<file path="config.mk">
export PLATFORM = asap7
export DESIGN_NAME = mem_stage
export DESIGN_NICKNAME = d
export VERILOG_FILES = /design/src/rtl/mem_stage.sv
export SDC_FILE = /design/constraint.sdc
export NUM_CORES = 1
export LEC_CHECK = 0
export BUFFER_PORTS_ARGS = -buffer_cell BUFx4_ASAP7_75t_R
export CORE_ASPECT_RATIO = 1.75
export CORE_MARGIN = 1.2
export CORE_UTILIZATION = 52
export CORNER = BC
export DETAILED_ROUTE_END_ITERATION = 8
export GPL_TIMING_DRIVEN = 0
export HOLD_SLACK_MARGIN = 12.0
export MAX_ROUTING_LAYER = M5
export PLACE_DENSITY = 0.89
export REMOVE_ABC_BUFFERS = 1
export SLEW_MARGIN = 25
export SYNTH_ARGS = -nofsm -noshare
export SYNTH_HDL_FRONTEND = slang
export SYNTH_SLANG_ARGS = --single-unit
</file>
<file path="constraint.sdc">
# times in ps, capacitances in fF
create_clock -name clk_i -period 250 [get_ports clk_i]
set_input_delay 37.5 -clock clk_i [delete_from_list [all_inputs] [get_ports clk_i]]
set_output_delay 37.5 -clock clk_i [all_outputs]
set_load 0.5 [all_outputs]
</file>
<file path="src/rtl/mem_stage.sv">
// Memory-access stage: retires ALU results directly or runs a dmem load/store
// handshake, presenting a registered writeback bundle to the register file.
module mem_stage (
  input  logic        clk_i,
  input  logic        reset_i,
  input  logic        in_valid_i,
  output logic        in_ready_o,
  input  logic        is_lw_i,
  input  logic        is_sw_i,
  input  logic        wb_req_i,
  input  logic [4:0]  rd_i,
  input  logic [31:0] alu_out_i,
  input  logic [31:0] store_data_i,
  output logic        dmem_req_o,
  output logic        dmem_we_o,
  output logic [31:0] dmem_addr_o,
  output logic [31:0] dmem_wdata_o,
  input  logic        dmem_gnt_i,
  input  logic        dmem_rvalid_i,
  input  logic [31:0] dmem_rdata_i,
  output logic        wb_valid_o,
  output logic        wb_we_o,
  output logic [4:0]  wb_rd_o,
  output logic [31:0] wb_data_o,
  output logic        misaligned_o
);

  // state   | meaning
  // IDLE    | ready to accept; non-memory ops retire from here
  // REQ     | dmem_req held until dmem_gnt
  // WAIT_RD | load granted, waiting for dmem_rvalid
  localparam logic [1:0] IDLE    = 2'd0;
  localparam logic [1:0] REQ     = 2'd1;
  localparam logic [1:0] WAIT_RD = 2'd2;

  logic [1:0]  state_q, state_d;
  logic        dmem_req_q, dmem_req_d;
  logic        dmem_we_q, dmem_we_d;
  logic [31:0] dmem_addr_q, dmem_addr_d;
  logic [31:0] dmem_wdata_q, dmem_wdata_d;
  logic        wb_valid_q, wb_valid_d;
  logic        wb_we_q, wb_we_d;
  logic [4:0]  wb_rd_q, wb_rd_d;
  logic [31:0] wb_data_q, wb_data_d;
  logic        misaligned_q, misaligned_d;
  logic        ld_wb_req_q, ld_wb_req_d;

  logic accept;
  logic is_mem;

  assign in_ready_o = (state_q == IDLE);
  assign accept     = in_valid_i && in_ready_o;
  assign is_mem     = is_lw_i || is_sw_i;

  always_comb begin
    state_d      = state_q;
    dmem_req_d   = dmem_req_q;
    dmem_we_d    = dmem_we_q;
    dmem_addr_d  = dmem_addr_q;
    dmem_wdata_d = dmem_wdata_q;
    wb_valid_d   = 1'b0;
    wb_we_d      = wb_we_q;
    wb_rd_d      = wb_rd_q;
    wb_data_d    = wb_data_q;
    misaligned_d = 1'b0;
    ld_wb_req_d  = ld_wb_req_q;

    case (state_q)
      IDLE: begin
        if (accept) begin
          if (!is_mem) begin
            wb_valid_d = 1'b1;
            wb_data_d  = alu_out_i;
            wb_rd_d    = rd_i;
            wb_we_d    = wb_req_i && (rd_i != 5'd0);
          end else if (alu_out_i[1:0] != 2'b00) begin
            wb_valid_d   = 1'b1;
            wb_we_d      = 1'b0;
            misaligned_d = 1'b1;
            wb_data_d    = alu_out_i;
            wb_rd_d      = rd_i;
          end else begin
            // a simultaneous lw+sw is treated as a store via is_sw alone
            dmem_req_d   = 1'b1;
            dmem_we_d    = is_sw_i;
            dmem_addr_d  = alu_out_i;
            dmem_wdata_d = store_data_i;
            wb_rd_d      = rd_i;
            ld_wb_req_d  = wb_req_i;
            state_d      = REQ;
          end
        end
      end
      REQ: begin
        if (dmem_gnt_i) begin
          dmem_req_d = 1'b0;
          if (dmem_we_q) begin
            wb_valid_d = 1'b1;
            wb_we_d    = 1'b0;
            state_d    = IDLE;
          end else if (dmem_rvalid_i) begin
            wb_valid_d = 1'b1;
            wb_data_d  = dmem_rdata_i;
            wb_we_d    = ld_wb_req_q && (wb_rd_q != 5'd0);
            state_d    = IDLE;
          end else begin
            state_d = WAIT_RD;
          end
        end
      end
      WAIT_RD: begin
        if (dmem_rvalid_i) begin
          wb_valid_d = 1'b1;
          wb_data_d  = dmem_rdata_i;
          wb_we_d    = ld_wb_req_q && (wb_rd_q != 5'd0);
          state_d    = IDLE;
        end
      end
      default: state_d = IDLE;
    endcase
  end

  always_ff @(posedge clk_i or posedge reset_i) begin
    if (reset_i) begin
      state_q      <= IDLE;
      dmem_req_q   <= 1'b0;
      dmem_we_q    <= 1'b0;
      dmem_addr_q  <= 32'd0;
      dmem_wdata_q <= 32'd0;
      wb_valid_q   <= 1'b0;
      wb_we_q      <= 1'b0;
      wb_rd_q      <= 5'd0;
      wb_data_q    <= 32'd0;
      misaligned_q <= 1'b0;
      ld_wb_req_q  <= 1'b0;
    end else begin
      state_q      <= state_d;
      dmem_req_q   <= dmem_req_d;
      dmem_we_q    <= dmem_we_d;
      dmem_addr_q  <= dmem_addr_d;
      dmem_wdata_q <= dmem_wdata_d;
      wb_valid_q   <= wb_valid_d;
      wb_we_q      <= wb_we_d;
      wb_rd_q      <= wb_rd_d;
      wb_data_q    <= wb_data_d;
      misaligned_q <= misaligned_d;
      ld_wb_req_q  <= ld_wb_req_d;
    end
  end

  assign dmem_req_o   = dmem_req_q;
  assign dmem_we_o    = dmem_we_q;
  assign dmem_addr_o  = dmem_addr_q;
  assign dmem_wdata_o = dmem_wdata_q;
  assign wb_valid_o   = wb_valid_q;
  assign wb_we_o      = wb_we_q;
  assign wb_rd_o      = wb_rd_q;
  assign wb_data_o    = wb_data_q;
  assign misaligned_o = misaligned_q;

endmodule

</file>
After elaboration in Yosys (flattened, before gate mapping)
Cells that the tools add are included.
{ "word_totals": {"ff_bits": 109, "in_bits": 109, "output_inout_bits": 107, "elab_cells": 74} }
{ "classes": {"n_eq_ne": 9, "n_mux": 37, "n_bitwise": 1, "n_reduce_logical": 16} }
{ "ops": {"columns": ["op", "count"], "rows": [
  ["32-bit two-way mux", 6],
  ["32-bit case mux with 3 select lines", 1],
  ["1-bit two-way mux", 19],
  ["5-bit AND reduction", 3],
  ["2-bit two-way mux", 7],
  ["5-bit nonzero test", 2],
  ["2-bit inequality test, second input constant", 4],
  ["4-bit AND reduction", 2],
  ["1-bit case mux with 3 select lines", 2],
  ["2-bit case mux with 3 select lines", 1],
  ["2-bit by 1-bit inequality test with 1-bit output, second input constant", 2],
  ["2-bit nonzero test", 2],
  ["1-bit logical AND", 3],
  ["3-bit by 2-bit inequality test with 1-bit output, second input constant", 1],
  ["3-bit nonzero test", 1],
  ["2-bit by 1-bit == test with 1-bit output, second input constant", 1],
  ["2-bit == test, second input constant", 1],
  ["2-bit zero test", 1],
  ["1-bit case mux with 2 select lines", 1],
  ["2-bit AND reduction", 1],
  ["1-bit logical OR", 1],
  ["1-bit inverter", 1]
]} }

Logic depth before layout (Yosys ltp)
Gate-level depths: netlist (run 1).
{ "logic_depth": {"ltp_word": 6, "ltp_mapped": 9} }

Worst setup path before layout (run 1)
OpenSTA, ideal clock, no wires.
{ "synth_timing": {"path_type": "reg-to-reg", "startpoint": "reg state_q[0]", "endpoint": "reg wb_data_q[10], in the netlist wb_data_o[10]", "setup_ps": 14.7, "arrival_time_ps": 175.9, "path_slack_ps": 59.5, "path_stages_with_launch": 9, "n_path_buf": 3, "cell_sequence": "DFFASRHQNx1 -> BUFx6f -> INVx1 -> OR3x1 -> AO33x2 -> BUFx12f -> BUFx12f -> NAND2x1 -> OA21x2"} }
{ "synth_via": {"elab_chain_len": 4, "word_cells_on_any_way": 11, "classes_between": "6 x eq/ne; 1 x mux; 4 x reduce/logical"} }
{ "synth_rtl": {"columns": ["item", "line_no", "rtl"], "rows": [
  ["start, declared", "36", "logic [1:0] state_q, state_d;"],
  ["start signal, assigned", "137", "state_q <= state_d;"],
  ["2-bit zero test", "51, 68", null],
  ["1-bit logical AND", "52", "assign accept = in_valid_i && in_ready_o;"],
  ["2-bit by 1-bit inequality test with 1-bit output (no source line)", null, null],
  ["5-bit AND reduction (no source line)", null, null],
  ["end signal, assigned", "145", "wb_data_q <= wb_data_d;"],
  ["end, declared", "44", "logic [31:0] wb_data_q, wb_data_d;"]
]} }
Parallel ways exist; a longest one is shown, timed or not.
A chain may end at the register's enable or synchronous reset.

Final worst setup path (run 1)
{ "layout_timing": {"startpoint": "reg state_q[0]", "endpoint": "reg wb_data_q[7], in the netlist wb_data_o[7]"} }
Same word-level chain as after synthesis.

==> results_dict.tcl, run 1 <==
set metrics [dict create \
    status "complete, no violations" \
    synth_commonest_cells "DFFASRHQNx1, INVx1, OA21x2" \
    clk_pin_slew_ps 25 \
    yosysTopAreaCellShare_pct 52.3 \
    finalMaxSlewViolations 0 \
    dp_slack_ps -36.9 \
    p_leak_nw 63.9 \
    dieArea_um2 219 \
    overflow 0 \
    finalClockSkew_ps 5.26 \
    path_max_fanout 16 \
    r2r_start "state_q[0]" \
    min_path_type "input port to flop" \
    reg2regPathDepth 6 \
    synth-xor-area-share_pct 0.406 \
    fp.coreArea_um2 147 \
    die_h_um 18.7 \
    clock_path_buffers 2 \
    crit_path_end_kind "flop" \
    wirelength_um 2090 \
    synthCells 557 \
    synth_warnings 1 \
    crit_type "flop to flop" \
    dr_total_vias 6363 \
    period_needed_ps 241 \
    fp.dieW_um 11.7 \
    drt_pass1_iterations 4 \
    crit_arrival_ps 277 \
    post_drt_wl_per_cell_um 1.96 \
    cts_tree "built" \
    drc 0 \
    synthArstFlopShare_pct 100 \
    ys.flop_type "DFFASRHQNx1" \
    grt_pass1_vias 6404 \
    rsz0062_at_grt "false" \
    hpwl_um 1480 \
    initial_core_util_pct 53.8 \
    rows 59 \
    boundaryPins 216 \
    layout.nets 1056 \
    seq_area_frac_synth_pct 52.3 \
    gp_congestion 0.638 \
    track_usage_pct 15.0 \
    fin_ws_ps 8.98 \
    drt_iter0_drc 141 \
    areaGrowthSynthToFinish_pct 44.4 \
    port_buffers 215 \
    synth_comb_area_leader "compound AO/OA/AOI/OAI gates" \
    endpoint "wb_data_o[7]" \
    synthSimpleGateAreaFrac_pct 17.9 \
    final_core_util_pct 77.6 \
    reg2reg_to "wb_data_o[7]" \
    worst_pin_slew_ps 98.0 \
    grt_max_degree 51 \
    synth_area_leader_cell "DFFASRHQNx1" \
    synthTopCellsByArea "DFFASRHQNx1, OA21x2, NAND2x1" \
    h-tree-depth 3 \
    critPathRequiredTime_ps 286 \
    hold_viol 0 \
    peakVddDrop_uv 6320 \
    timing.final.crit_share_pct 96.4 \
    timing.max_cap.violations 0 \
    synth_compound_area_share_pct 18.2 \
    clock-root-buffer "BUFx4" \
    viasPerCell 5.96 \
    cp-start-kind "flop" \
    r2r_setup_slack_ps 9 \
    clkSinkCount 109 \
    grt_pass1_wl_um 3240 \
    setup_viol 0 \
    yosysUniqueCellTypes 30 \
    finalSetupTns_ps 0 \
    fmax_ghz 4.15 \
    clk_latency_ps 50 \
    critPathLaunch "state_q[0]" \
    synth_area_per_cell_um2 0.142 \
    synth-seq-cells 109 \
    synthAdderAreaFrac_pct 0 \
    syn_area_um2 79.1 \
    cts_buffers 9 \
    diodes 0 \
    power.density_mw_per_mm2 18400 \
    final_antenna_net_count 0 \
    relSlewSlack_pct 69.4 \
    drive_gt1_share_pct 49.8 \
]
## metrics by stage
step	area [um2]	hold WS (ps)	cells	power, mW
2_1_floorplan	79.9	38.3	635	1.38
4_1_cts	114	15.5	1062	2.10
3_3_place_gp	105	39.8	968	1.76
6_report	114	15.7	1068	2.10
3_5_place_dp	107	40.3	972	1.77
5_1_grt	114	13.8	1068	2.17
## cells by family (layout without fill, tap and decap cells)
group / count (synthesis) / count (layout)
flops: 109 / 109
buf+inv: 141 / 424
simple gates: 160 / 160
other cells: 1 / 109
xor+xnor: 2 / 2
compound gates: 144 / 146
## final cells by class
class	instances	area (um2)
inverter	111	4.91
timing repair buffer	299	29.1
sequential	109	41.3
clock inverter	4	0.321
tie	109	4.77
tap	118	3.44
multi-input combinational	308	29.3
clock buffer	10	0.991
fill	642	32.9
## cell usage in the layout (no fill, tap or decap), types with 2 or more instances in the layout
| master | netlist | routed |
|---|---|---|
| DFFASRHQNx1 | 109 | 109 |
| BUFx4 | 0 | 224 |
| INVx2 | 2 | 2 |
| BUFx2 | 7 | 75 |
| BUFx16f | 0 | 4 |
| TIEHIx1 | 1 | 109 |
| OR2x2 | 8 | 7 |
| NAND2x1 | 102 | 102 |
| AND2x2 | 37 | 37 |
| INVx3 | 0 | 3 |
| OA21x2 | 103 | 103 |
| BUFx3 | 13 | 6 |
| OR3x1 | 2 | 2 |
| AO21x1 | 34 | 34 |
| INVx1 | 109 | 108 |
| OA211x2 | 2 | 2 |
| AO33x2 | 1 | 3 |
| AND4x1 | 2 | 2 |
| AND3x1 | 4 | 4 |
| INVx4 | 0 | 2 |
## sequential cells by signal (all words and copies together) (netlist names), 2 cells and up
signal,cells
dmem_addr_o,32
dmem_wdata_o,32
state_q,2
wb_data_o,32
wb_rd_o,5
## worst min path at each step
stage | from | endpoint | depth (start not counted)
floorplan | dmem_req_o | dmem_req_o | 1
global placement | dmem_req_o | dmem_req_o | 1
detailed placement | dmem_req_o | dmem_req_o | 1
CTS | in_valid_i | wb_rd_o[4] | 3
global route | store_data_i[15] | dmem_wdata_o[15] | 3
finish | store_data_i[15] | dmem_wdata_o[15] | 3
## power breakdown
group | switching (mW) | total, mW | internal, mW
clock network | 0.212 | 0.314 | 0.101
registers | 0.118 | 0.921 | 0.803
logic | 0.303 | 0.866 | 0.563
## routing by layer
metal / global-route usage [%] / wire (um)
M2: 21.7 / 605
M3: 25.7 / 1100
M4: 2.84 / 197
M5: 5.89 / 181
M6: - / 0
M7: - / 0
## critical path: stages (launching register included)
cell         delay (ps)
DFFASRHQNx1          57
BUFx3                22
INVx1                14
OR3x1                29
AO33x2               54
NAND2x1              18
OA21x2               18
## what timing repair did
| item | in CTS | in global routing |
|---|---|---|
| pin swaps | 1 | 0 |
| endpoints found under the setup margin | 32 | 44 |
| setup buffers | 0 | 6 |
| gates cloned | 2 | 0 |
| resized for setup | 0 | 1 |
| endpoints found under the hold margin | 86 | 0 |
| hold buffers | 74 | 0 |
Power figures use the tool's default switching activity.
==> run 2, diff against run 1 <==
Settings changed: CORE_ASPECT_RATIO 1.75 to 2.
==> run 2 against run 1 <==
Net effect:
- die area increased by 0.57%
- non-clock buffer count decreased by 3
- combinational power decreased by 0.9%
- first-iteration DRC count increased by 29%
- largest cell class unchanged
- sequential cell count unchanged
- register-to-register slack improved by 2 ps
- sequential share of layout area decreased by 0.24 points
- fmax increased by 1.0%
==> results_dict.tcl, run 2 (synthesis gave the netlist of run 1 again) <==
set metrics [dict create \
    layout_common_cells "BUFx4, DFFASRHQNx1, TIEHIx1" \
    clk_latency_ps 49 \
    finalMaxSlewViolations 0 \
    viasPerCell 5.74 \
    worst_pin_slew_ps 95.9 \
    hpwl_um 1350 \
    die_h_um 19.8 \
    post_drt_wl_per_cell_um 1.82 \
    layout_commonest_cell "BUFx4" \
    grt_pass1_wl_um 3080 \
    rows 64 \
    final_antenna_net_count 0 \
    hold_viol 0 \
    finalClockSkew_ps 3.69 \
    fill_cells 690 \
    dieArea_um2 221 \
    cts_tree "built" \
    crit_type "flop to flop" \
    clock-root-buffer "BUFx4" \
    setup_viol 0 \
    gp_congestion 0.598 \
    fin_hold_ws_ps 16.4 \
    critPathRequiredTime_ps 285 \
    overflow 0 \
    path_max_fanout 33 \
    grt_pass1_vias 6201 \
    h-tree-depth 3 \
    boundaryPins 216 \
    timing.final.crit_share_pct 95.4 \
    track_usage_pct 14.2 \
    clock_path_buffers 2 \
    power.density_mw_per_mm2 18800 \
    design_power_total_mw 2.16 \
    port_buffers 215 \
    wirelength_um 1960 \
    relSlewSlack_pct 70.0 \
    drive_gt1_share_pct 49.7 \
    diodes 0 \
    reg2regPathDepth 7 \
    status "complete, no violations" \
    cts_buffers 9 \
    final_core_util_pct 77.0 \
    fp.dieW_um 11.1 \
    crit_arrival_ps 274 \
    grt_max_degree 48 \
    clkSinkCount 109 \
    areaGrowthSynthToFinish_pct 45.4 \
    reg2reg_to "dmem_addr_o[18]" \
    peakVddDrop_uv 5850 \
    fp.coreArea_um2 149 \
    rsz0062_at_grt "false" \
    p_leak_nw 64.5 \
    clk_pin_slew_ps 22 \
    crit_path_end_kind "flop" \
    cp-start-kind "flop" \
    fmax_ghz 4.19 \
    drt_pass1_iterations 3 \
    initial_core_util_pct 53.0 \
    r2r_start "state_q[0]" \
    layout.nets 1053 \
    min_path_type "input port to asynchronous set/reset pin" \
    drt_iter0_drc 182 \
    r2r_setup_slack_ps 11 \
    period_needed_ps 239 \
    dr_total_vias 6183 \
    drc 0 \
    timing.max_cap.violations 0 \
]
run 2: cell count changes in the layout (fill, tap and decap cells not counted), sizes merged:
cell / previous run / this run
BUF: 309 / 310
INV: 115 / 113
run 2: how the worst max path moves through the flow:
stage,start,end,slack (ps),depth (start not counted)
2_1_floorplan,state_q[1],dmem_addr_o[10],-70,4
3_3_place_gp,state_q[1],dmem_addr_o[5],-110,4
3_5_place_dp,state_q[0],wb_data_o[6],-34,5
4_1_cts,state_q[0],dmem_addr_o[23],21,7
5_1_grt,state_q[0],dmem_addr_o[23],4,7
6_report,state_q[0],dmem_addr_o[18],11,7
run 2: final cells by class:
cell class | instances | area [um2] | area share [%]
inverters | 111 | 4.91 | 4.27
clock inverters | 2 | 0.160 | 0.139
well taps | 128 | 3.73 | 3.25
multi-input cells | 308 | 29.2 | 25.4
tie cells | 109 | 4.77 | 4.15
clock buffers | 14 | 1.71 | 1.48
flip-flops and latches | 109 | 41.3 | 35.9
repair buffers | 296 | 29.1 | 25.3
run 2: power by group:
part / switching (mW) / internal (mW)
clock network: 0.207 / 0.173
logic: 0.295 / 0.563
registers: 0.116 / 0.803
run 2: layer usage:
| metal | global-route usage (%) | wire (um) | vias up |
|---|---|---|---|
| M5 | 3.52 | 90 | 0 |
| M7 | - | 0 | - |
| M3 | 21.0 | 898 | 518 |
| M6 | - | 0 | 0 |
| M2 | 25.0 | 685 | 3209 |
| M1 | - | - | 2374 |
| M4 | 4.28 | 280 | 82 |
run 2: through the flow:
stage               instances  worst slack [ps]  TNS, ps  cell area [um2]
finish                   1077              11.4        0              115
global route             1077              3.78        0              115
CTS                      1077              20.8        0              115
detailed placement        983             -34.2     -993              107
global placement          978              -110   -14153              106
floorplan                 635             -70.3    -4908             79.9
run 2: critical path, cell delays in order, from the launching register on:
cell	delay (ps)
DFFASRHQNx1	49
AND2x4	20
NAND2x2	10
OR2x4	41
BUFx16f	29
BUFx16f	21
NAND2x1	15
OA21x2	17
run 2: repair_timing:
item	in CTS	in global routing
endpoints found under the setup margin	46	0
hold endpoints to repair	94	0
setup buffers	3	0
gates resized for setup	0	0
hold buffers	73	0
==> run 3, diff against run 2 <==
--- a/config.mk
+++ b/config.mk
@@ -10,4 +10,6 @@
 export CORE_MARGIN = 1.2
-export CORE_UTILIZATION = 52
+export CORE_UTILIZATION = 53
 export CORNER = BC
+export CTS_BUF_LIST = BUFx4_ASAP7_75t_R BUFx8_ASAP7_75t_R
+export CTS_CLUSTER_SIZE = 30
 export DETAILED_ROUTE_END_ITERATION = 8
@@ -16,3 +18,3 @@
 export MAX_ROUTING_LAYER = M5
-export PLACE_DENSITY = 0.89
+export PLACE_DENSITY = 0.9
 export REMOVE_ABC_BUFFERS = 1
--- a/constraint.sdc
+++ b/constraint.sdc
@@ -4,2 +4,2 @@
 set_output_delay 37.5 -clock clk_i [all_outputs]
-set_load 0.5 [all_outputs]
+set_load 1 [all_outputs]
==> run 3 against run 2 <==
Net effect:
- final cell count about the same
- routed wire length up 7.4%
- first-iteration DRC count decreased by 13%
- worst setup slack got worse by 11 ps
- sequential cell count is the same
- non-clock buffer count increased by 3
- via count up 3.1%
- sequential power hardly changed
- largest power group unchanged
==> results_dict.tcl, run 3 (synthesis gave the netlist of run 1 again) <==
set metrics [dict create \
    status "complete, no violations" \
    worst_pin_slew_ps 95.0 \
    drt_iter0_drc 158 \
    overflow 0 \
    reg2regPathDepth 7 \
    h-tree-depth 3 \
    layout.nets 1056 \
    grt_max_degree 48 \
    power.density_mw_per_mm2 18900 \
    dieArea_um2 217 \
    min_path_type "input port to flop" \
    clkSinkCount 109 \
    initial_core_util_pct 54.1 \
    clock_path_buffers 2 \
    rows 63 \
    timing.max_cap.violations 0 \
    layout_commonest_cell "BUFx4" \
    gp_congestion 0.622 \
    cts_tree "built" \
    clock-root-buffer "BUFx4" \
    clk_latency_ps 50 \
    p_leak_nw 64.6 \
    boundaryPins 216 \
    drc 0 \
    path_buf_inv 2 \
    setup_viol 0 \
    fin_ws_ps 0.373 \
    post_drt_wl_per_cell_um 1.95 \
    final_antenna_net_count 0 \
    worstPathCellList "AND2x4 > NAND2x2 > OR2x4 > BUFx16f > BUFx16f > NAND2x1 > OA21x2" \
    critPathRequiredTime_ps 287 \
    port_buffers 215 \
    wirelength_um 2100 \
    crit_arrival_ps 287 \
    finalClockSkew_ps 3.65 \
    period_needed_ps 250 \
    die_h_um 19.7 \
    r2r_start "state_q[0]" \
    cpMostUsedCell "BUFx16f" \
    fin_hold_ws_ps 16.0 \
    cts_buffers 9 \
    crit_type "flop to flop" \
    cp-start-kind "flop" \
    critPathLaunch "state_q[0]" \
    viasPerCell 5.91 \
    fp.coreArea_um2 146 \
    timing.final.crit_share_pct 99.9 \
    grt_pass1_vias 6458 \
    path_max_fanout 35 \
    slowest_delay_ps 52 \
    track_usage_pct 15.6 \
    worstSetupPathDepth 7 \
    drt_pass1_iterations 4 \
    reg2reg_to "dmem_wdata_o[31]" \
    r2r_setup_slack_ps 0.4 \
    dp_slack_ps -35.3 \
    endpoint "dmem_wdata_o[31]" \
    fmax_ghz 4.01 \
    diodes 0 \
    grt_pass1_wl_um 3300 \
    critPathSlowestCell "DFFASRHQNx1" \
    clk_pin_slew_ps 24 \
    finalMaxSlewViolations 0 \
    path_delay_family "simple AND/OR/NAND/NOR gates" \
    layout_common_cells "BUFx4, DFFASRHQNx1, TIEHIx1" \
    rsz0062_at_grt "false" \
    peakVddDrop_uv 7880 \
    drive_gt1_share_pct 49.9 \
    areaGrowthSynthToFinish_pct 45.4 \
    fp.dieW_um 11.0 \
    dr_total_vias 6376 \
    hold_viol 0 \
    crit_path_end_kind "flop" \
    hpwl_um 1540 \
    relSlewSlack_pct 70.3 \
]
-- run 3: cell types whose count changed in the layout (fill, tap and decap cells not counted), sizes merged --
cell  previous run  this run
INV            113       116
-- run 3: worst min path at each step --
stage | depth (start not counted) | endpoint | slack, ps | startpoint
6_report | 3 | wb_rd_o[0] | 16 | in_valid_i
4_1_cts | 3 | dmem_wdata_o[22] | 14 | store_data_i[22]
3_5_place_dp | 1 | dmem_req_o | 41 | dmem_req_o
5_1_grt | 3 | wb_rd_o[0] | 13 | rd_i[0]
2_1_floorplan | 1 | dmem_req_o | 38 | dmem_req_o
3_3_place_gp | 1 | dmem_req_o | 40 | dmem_req_o
-- run 3: power breakdown --
group	internal [mW]	total, mW	switching, mW
registers	0.803	0.920	0.117
clock network	0.135	0.355	0.221
logic	0.564	0.895	0.331
-- run 3: per-stage QoR --
stage	area, um2	utilization [%]	TNS [ps]	cells	total power, mW
floorplan	79.9	-	-4948	635	1.40
global placement	106	72.2	-13244	976	1.79
detailed placement	107	73.4	-948	981	1.80
CTS	115	78.7	0	1078	2.17
global route	115	78.7	0	1078	2.24
finish	115	78.7	0	1078	2.17
-- run 3: layout make-up --
| cell class | count | area, um2 |
|---|---|---|
| clock buffers | 11 | 1.27 |
| clock inverters | 5 | 0.408 |
| fillers | 604 | 31.1 |
| inverters | 111 | 4.91 |
| multi-input cells | 308 | 29.2 |
| flip-flops and latches | 109 | 41.3 |
| well taps | 126 | 3.67 |
| tie cells | 109 | 4.77 |
| repair buffers | 299 | 29.4 |
-- run 3: routing by layer --
layer	track usage [%]	wire length (um)	up-vias
M1	-	-	2380
M4	3.09	174	167
M6	-	0	0
M5	6.83	201	0
M2	21.4	601	3383
M3	26.8	1120	446
M7	-	0	-
-- run 3: tightest hold or removal path, stage by stage --
cell and delay, ps:
BUFx4 17, NAND2x2 9, OA21x2 17
-- run 3: timing repair --
action                                 in CTS  in global routing
setup endpoints to repair                  45                  0
hold buffers                               74                  0
endpoints found under the hold margin      88                  0
setup buffers                               5                  0
gates resized for setup                     0                  0
